`config.mk`:
```
export PLATFORM = asap7
export DESIGN_NAME = ras_ckpt
export DESIGN_NICKNAME = d
export VERILOG_FILES = /design/src/rtl/ras_ckpt.sv
export SDC_FILE = /design/constraint.sdc
export NUM_CORES = 2
export LEC_CHECK = 0
export BUFFER_PORTS_ARGS = -buffer_cell BUFx2_ASAP7_75t_R
export CAP_MARGIN = 20
export CELL_PAD_IN_SITES_DETAIL_PLACEMENT = 1
export CELL_PAD_IN_SITES_GLOBAL_PLACEMENT = 2
export CORE_MARGIN = 3
export CORE_UTILIZATION = 38
export CORNER = BC
export CTS_CLUSTER_DIAMETER = 8
export DETAILED_ROUTE_END_ITERATION = 10
export HOLD_SLACK_MARGIN = 6.0
export PLACE_DENSITY_LB_ADDON = 0.2
export SYNTH_ARGS = -nofsm -noshare
export SYNTH_HDL_FRONTEND = slang
export SYNTH_SLANG_ARGS = --single-unit
```
`constraint.sdc`:
```
# times in ps, capacitances in fF
create_clock -name CLK -period 222 [get_ports CLK]
set_input_delay 33.3 -clock CLK [delete_from_list [all_inputs] [get_ports CLK]]
set_output_delay 33.3 -clock CLK [all_outputs]
set_load 5 [all_outputs]
```
`src/rtl/ras_ckpt.sv`:
```
//------------------------------------------------------------------------------
// Module   : ras_ckpt
// Brief    : Checkpointable return-address stack for fetch prediction.
//            Optional per-entry repeat counters enabled by RAS_RPT_CNT_EN.
// Revision : 1.0  initial release
//------------------------------------------------------------------------------
`default_nettype none

module ras_ckpt #(
  parameter int RAS_ENTRIES = 16,
  parameter int PC_WIDTH    = 38,
  parameter int RPT_WIDTH   = 2,
  localparam int LOG_E      = $clog2(RAS_ENTRIES)
) (
  input  logic                CLK,
  input  logic                RST,
  input  logic                fetch_valid,
  input  logic                fetch_push,
  input  logic                fetch_pop,
  input  logic [PC_WIDTH-1:0] fetch_push_pc,
  output logic [PC_WIDTH-1:0] fetch_ret_pc,
  output logic [LOG_E-1:0]    fetch_ras_idx,
  output logic [LOG_E:0]      fetch_ras_count,
  output logic                fetch_ras_empty,
  input  logic                update_valid,
  input  logic [LOG_E-1:0]    update_ras_idx,
  input  logic [LOG_E:0]      update_ras_count,
  input  logic                update_write_top,
  input  logic [PC_WIDTH-1:0] update_top_pc
`ifdef RAS_RPT_CNT_EN
  ,
  output logic [RPT_WIDTH-1:0] fetch_ras_rpt,
  input  logic [RPT_WIDTH-1:0] update_ras_rpt
`endif
);

  localparam logic [LOG_E:0] C_FULL = (LOG_E+1)'(RAS_ENTRIES);

  logic [LOG_E-1:0]    ptr_q,   ptr_d;
  logic [LOG_E:0]      count_q, count_d;
  logic [PC_WIDTH-1:0] entries_q [RAS_ENTRIES];
  logic [PC_WIDTH-1:0] entries_d [RAS_ENTRIES];

  logic [LOG_E-1:0] w_ptr_inc;
  logic [LOG_E-1:0] w_ptr_dec;
  logic             w_push_only;
  logic             w_pop_only;
  logic             w_push_pop;

  assign w_ptr_inc   = ptr_q + 1'b1;
  assign w_ptr_dec   = ptr_q - 1'b1;
  assign w_push_only = fetch_valid &  fetch_push & ~fetch_pop;
  assign w_pop_only  = fetch_valid & ~fetch_push &  fetch_pop;
  assign w_push_pop  = fetch_valid &  fetch_push &  fetch_pop;

`ifdef RAS_RPT_CNT_EN
  localparam logic [RPT_WIDTH-1:0] C_RPT_MAX = '1;

  logic [RPT_WIDTH-1:0] rpt_q [RAS_ENTRIES];
  logic [RPT_WIDTH-1:0] rpt_d [RAS_ENTRIES];
  logic                 w_rpt_hit;
  logic                 w_rpt_nz;

  // A repeated push of the current top collapses into its counter (recursion).
  assign w_rpt_hit = (count_q != '0) && (fetch_push_pc == entries_q[ptr_q])
                     && (rpt_q[ptr_q] != C_RPT_MAX);
  assign w_rpt_nz  = (rpt_q[ptr_q] != '0);
`else
  logic w_rpt_hit;
  logic w_rpt_nz;

  assign w_rpt_hit = 1'b0;
  assign w_rpt_nz  = 1'b0;
`endif

  always_comb begin
    ptr_d     = ptr_q;
    count_d   = count_q;
    entries_d = entries_q;
`ifdef RAS_RPT_CNT_EN
    rpt_d     = rpt_q;
`endif
    // A restore wins over the fetch op issued in the same cycle.
    if (update_valid) begin
      ptr_d   = update_ras_idx;
      count_d = update_ras_count;
      if (update_write_top) begin
        entries_d[update_ras_idx] = update_top_pc;
      end
`ifdef RAS_RPT_CNT_EN
      rpt_d[update_ras_idx] = update_ras_rpt;
`endif
    end else if (w_push_pop) begin
      entries_d[ptr_q] = fetch_push_pc;
`ifdef RAS_RPT_CNT_EN
      rpt_d[ptr_q] = '0;
`endif
    end else if (w_push_only) begin
      if (w_rpt_hit) begin
`ifdef RAS_RPT_CNT_EN
        rpt_d[ptr_q] = rpt_q[ptr_q] + 1'b1;
`endif
      end else begin
        ptr_d                = w_ptr_inc;
        entries_d[w_ptr_inc] = fetch_push_pc;
        count_d              = (count_q == C_FULL) ? count_q : count_q + 1'b1;
`ifdef RAS_RPT_CNT_EN
        rpt_d[w_ptr_inc] = '0;
`endif
      end
    end else if (w_pop_only) begin
      if (w_rpt_nz) begin
`ifdef RAS_RPT_CNT_EN
        rpt_d[ptr_q] = rpt_q[ptr_q] - 1'b1;
`endif
      end else begin
        // Underflow still walks the pointer so later restores stay aligned.
        ptr_d   = w_ptr_dec;
        count_d = (count_q == '0) ? count_q : count_q - 1'b1;
      end
    end
  end

  always_ff @(posedge CLK) begin
    if (RST) begin
      ptr_q   <= '0;
      count_q <= '0;
      for (int i = 0; i < RAS_ENTRIES; i++) begin
        entries_q[i] <= '0;
      end
    end else begin
      ptr_q     <= ptr_d;
      count_q   <= count_d;
      entries_q <= entries_d;
    end
  end

`ifdef RAS_RPT_CNT_EN
  always_ff @(posedge CLK) begin
    if (RST) begin
      for (int i = 0; i < RAS_ENTRIES; i++) begin
        rpt_q[i] <= '0;
      end
    end else begin
      rpt_q <= rpt_d;
    end
  end

  assign fetch_ras_rpt = rpt_q[ptr_q];
`endif

  assign fetch_ret_pc    = entries_q[ptr_q];
  assign fetch_ras_idx   = ptr_q;
  assign fetch_ras_count = count_q;
  assign fetch_ras_empty = (count_q == '0);

  a_restore_count_legal : assert property (
    @(posedge CLK) disable iff (RST) update_valid |-> (update_ras_count <= C_FULL)
  );

endmodule

`default_nettype wire

```
# After elaboration in Yosys (flattened, before gate mapping)
# Cells that the tools add are included.
# op_classes
div_mod_pow	0
shift	0
n_reduce_logical	9
n_lt_le_gt_ge	6
bitwise	10
mul	0
n_addsub	4
eq_ne	5
muxes	26
# op_table
op	n
2-to-1 mux 608 bit	4
bitwise mux 608 bit	3
demux 38 bit (select 4 bit)	3
2-to-1 mux 38 bit	5
binary-select mux 38 bit (select 4 bit)	1
2-to-1 mux 5 bit	6
2-to-1 mux 4 bit	4
greater-or-equal comparator 5 bit (second input constant)	3
less-than comparator 5 x 1 -> 1 bit (second input constant)	3
NOT 4 -> 5 bit	3
nonzero test 3 bit	2
adder 5 x 1 -> 5 bit (second input constant)	1
AND 1 bit	5
equality test 5 bit (second input constant)	1
logical NOT 5 bit	1
subtractor 5 x 1 -> 5 bit (second input constant)	1
adder 4 x 1 -> 4 bit (second input constant)	1
AND reduction 2 bit	2
AND reduction 4 bit	1
subtractor 4 x 1 -> 4 bit (second input constant)	1
logical AND 1 bit	3
inequality test 3 x 1 -> 1 bit (second input constant)	1
inequality test 3 bit (second input constant)	1
inequality test 2 x 1 -> 1 bit (second input constant)	1
other kinds (2)	3
# totals
mem_bits_rw	0
rom_bits	0
latchBits	0
output_inout_bits	48
regBits	617
mem_count	0

# Logic depth before layout (Yosys ltp)
# logic_depth
depth_word	10
depth_mapped	10

# Least setup slack after synthesis
# Ideal clock, no wire load.
# synth_timing
kind	register -> output
startpoint	register ptr_q[0], in the netlist fetch_ras_idx[0]
endpoint	output port fetch_ret_pc[19]
setup_slack_ps	-33.1
required_ps	188.7
path_buffers	3
stages_incl_launch_ff	9
arrival_time_ps	221.8
cell_sequence	DFFHQNx1 > INVx1 > BUFx2 > BUFx2 > BUFx2 > OA211x2 > OR3x1 > OA211x2 > AO21x1
# synth_via
elab_chain_cells	4
# synth_rtl
element	line	text
from (decl)	39	logic [LOG_E-1:0] ptr_q, ptr_d;
from (signal assigned)	132	ptr_q <= ptr_d;
NOT 4 -> 5 bit (implied by the code)	152	assign fetch_ret_pc = entries_q[ptr_q];
binary-select mux 38 bit (select 4 bit)	152	
2-to-1 mux 38 bit (implied by the code) (2 in a row)	152	
to (decl)	21	output logic [PC_WIDTH-1:0] fetch_ret_pc,
# Every way passes these cells. The select of a mux whose other input is x is not followed.

# Final worst setup path
# layout_timing
startpoint	register ptr_q[1], in the netlist fetch_ras_idx[1]
endpoint	output port fetch_ret_pc[20]
# The elaborated chain is that of the path after synthesis.

==> impl_metrics.json <==
{
  "outcome": "complete, but fails checks",
  "violations": "negative setup slack",
  "yosys_warnings": 1,
  "synth_area_per_cell_um2": 0.128,
  "remaining_drc_errors": 0,
  "rows": 146,
  "diodes": 0,
  "worstSkewPairLatency_ps": 82,
  "syn-num-nets": 4800,
  "crit_family": "buffers and inverters",
  "crit_start": "fetch_ras_idx[1]$_SDFFE_PP0P_",
  "die_area_mm2": 0.00210,
  "drive_gt1_frac": 0.426,
  "finish.net_count": 5280,
  "grt_pass1_vias": 47700,
  "cap_viol_max_count": 0,
  "die_height_um": 45.8,
  "antenna_left": 0,
  "final_cell_mix": "OA211x2, DFFHQNx1, AOI211x1, INVx1, NAND2x1",
  "crit_path_frequent_cell": "BUFx6f",
  "cts_tree": "built",
  "crit_end": "fetch_ret_pc[20]",
  "grt_pass1_wl_mm": 36.4,
  "cpPeakStageDelay_ps": 51,
  "rr_startpoint": "fetch_ras_idx[1]$_SDFFE_PP0P_",
  "dpl.hpwl_mm": 17.8,
  "wl_per_cell_um": 4.93,
  "finalHoldViolations": 0,
  "critical_path_depth": 9,
  "vias": 57600,
  "peakVddDrop_mv": 9.68,
  "fmax_mhz": 2730,
  "dp.cells": 5142,
  "fin_skew_ps": 7.73,
  "drv_slew": 0,
  "crit_path_start_kind": "flip-flop",
  "clockRootBuffer": "BUFx8",
  "arrival_ps": 333,
  "final_common_cell": "OA211x2",
  "routed_wl_mm": 27.7,
  "synth_area_um2": 603,
  "clk_path_buf_depth": 3,
  "grt_use_total": 0.149,
  "area_delta_synth_final_pct": 18.4,
  "gp_congestion": 0.634,
  "required_ps": 189,
  "whs_ps": 15.4,
  "timing.final.crit_period_ps": 366,
  "max_slew_margin": 0.480,
  "critical_path_buf_inv_count": 5,
  "grt-ovfl-total": 0,
  "htreeDepth": 3,
  "hold_class": "in2reg",
  "async_flop_share": 0,
  "io_buffers": 139,
  "grt_max_degree": 59,
  "clkTransAtPathRegs_ps": 10,
  "synth_cells": 4707,
  "ys_ff_latch": 617,
  "cts_sinks": 617,
  "final.setup.worst_slack_ps": -144,
  "rr_worst_depth": 9,
  "cp_max_fo": 16,
  "viasPerCell": 10.3,
  "die_x_um": 45.8,
  "first_pass_iters": 5,
  "cts_made_buffers": 73,
  "first_iter_violations": 1555,
  "r2r-end": "entries_q[463]$_SDFFE_PP0P_",
  "path_cells": "BUFx6f, BUFx12f, BUFx6f, BUFx4f, OA211x2, OR3x1, OA211x2, AO21x2, BUFx6f",
  "yosysUniqueCellTypes": 44,
  "setup_viol": 652,
  "rsz0062_at_grt": "true",
  "worstMarginPinSlew_ps": 166,
  "yosys_most_used_dff": "DFFHQNx1",
  "period_share": 1.65,
  "cp_slowest_cell": "DFFHQNx3",
  "ys_seq_area_frac": 0.298,
  "crit_path_end_kind": "output port",
  "coreArea_mm2": 0.00157,
  "fin_cells": 5609,
  "p_leak_nw": 491,
  "power_density_mw_per_mm2": 19100,
  "path_class": "reg2out",
  "initial_core_util": 0.384,
  "r2r_setup_slack_ps": -69,
  "pin_count": 140
}
==> stage by stage <==
stage	area [um^2]	worst slack (ps)	setup TNS (ps)	power, mW	util
final	714	-144	-37278	13.7	0.455
after global routing	714	-154	-38565	13.9	0.455
after CTS	706	-139	-31443	13.5	0.450
after detailed placement	641	-53.1	-24252	7.54	0.409
after global placement	641	-53.4	-24927	7.53	0.409
after floorplan	608	-13.0	-549	6.83	-
==> state kept, by name, indices dropped and copies added, names as in the netlist <==
signal	cells
entries_q	608
fetch_ras_count	5
fetch_ras_idx	4
==> worst min path at each step <==
stage / from / end / slack [ps] / cells past startpoint
after detailed placement: entries_q[14]$_SDFFE_PP0P_ / entries_q[14]$_SDFFE_PP0P_ / 40 / 1
after global placement: entries_q[325]$_SDFFE_PP0P_ / entries_q[325]$_SDFFE_PP0P_ / 40 / 1
final: update_top_pc[28] / entries_q[142]$_SDFFE_PP0P_ / 15 / 5
after global routing: update_top_pc[28] / entries_q[142]$_SDFFE_PP0P_ / 10 / 5
after floorplan: entries_q[31]$_SDFFE_PP0P_ / entries_q[31]$_SDFFE_PP0P_ / 39 / 1
after CTS: update_top_pc[28] / entries_q[142]$_SDFFE_PP0P_ / 6 / 5
==> cell type report <==
type | count | area (um^2)
Multi-Input combinational cell | 2989 | 354
Clock buffer | 92 | 25.9
Tap cell | 366 | 10.7
Clock inverter | 39 | 8.08
Sequential cell | 617 | 180
Fill cell | 9716 | 855
Inverter | 435 | 19.2
Timing Repair Buffer | 1071 | 116
==> cell usage after synthesis, types with 2 or more instances <==
| library cell | n | area, um^2 |
|---|---|---|
| OA211x2 | 635 | 74.1 |
| DFFHQNx1 | 617 | 180 |
| BUFx2 | 538 | 39.2 |
| AOI211x1 | 525 | 91.9 |
| INVx1 | 430 | 18.8 |
| NAND2x1 | 411 | 36.0 |
| AO21x1 | 369 | 32.3 |
| AO32x1 | 273 | 31.8 |
| OA21x2 | 180 | 18.4 |
| AO221x1 | 124 | 18.1 |
| AND2x2 | 95 | 8.31 |
| BUFx3 | 88 | 7.70 |
| NOR2x1 | 82 | 7.17 |
| OR3x1 | 65 | 5.69 |
| AND3x1 | 50 | 4.37 |
| AND4x1 | 45 | 4.59 |
| AOI22x1 | 41 | 5.98 |
| BUFx6f | 27 | 3.94 |
| OR2x2 | 25 | 2.19 |
| OR4x1 | 15 | 1.53 |
| AOI221x1 | 12 | 2.45 |
| BUFx4f | 10 | 1.17 |
| OAI22x1 | 7 | 1.02 |
| OAI21x1 | 6 | 0.700 |
| XNOR2x2 | 5 | 0.802 |
| INVx2 | 4 | 0.233 |
| AO31x2 | 3 | 0.700 |
| BUFx12f | 3 | 0.787 |
| OA22x2 | 3 | 0.437 |
| OA33x2 | 3 | 0.437 |
| NAND3x1 | 2 | 0.321 |
| OR5x1 | 2 | 0.233 |
==> routing by layer <==
metal / track usage / routed length (um)
M7: 0 / 0
M6: 0 / 7
M5: 0.0362 / 1030
M4: 0.0586 / 4000
M3: 0.294 / 12900
M2: 0.334 / 9720
==> repair_timing <==
| item | 4_1_cts | 5_1_grt |
|---|---|---|
| hold endpoints to repair | 505 | 0 |
| pin swaps | 40 | 55 |
| hold buffers | 230 | 0 |
| gates cloned | 28 | 12 |
| gates resized for setup | 196 | 95 |
| setup buffers | 40 | 27 |
| endpoints found under the setup margin | 652 | 652 |
==> power breakdown <==
group,switching [mW],internal (mW),total [mW]
logic,1.78,1.50,3.28
clock network,2.39,3.44,5.83
registers,0.109,4.44,4.55
==> logic make-up (layout without fill, tap and decap cells) <==
| group | Yosys count | count (layout) | synth area share |
|---|---|---|---|
| DFF | 617 | 617 | 0.298 |
| and+or+nand+nor | 796 | 796 | 0.118 |
| buffers and inverters | 1101 | 1637 | 0.119 |
| adders and majority gates | 2 | 2 | 0.000556 |
| xor gates and xnor gates | 6 | 6 | 0.00160 |
| AOI/OAI and AO/OA | 2185 | 2185 | 0.462 |
==> tightest hold or removal path, cell delays in order <==
cell and delay (ps):
BUFx2 10, BUFx2 17, AND2x2 17, AO221x1 18, AND3x1 11
Power figures use the tool's default switching activity.
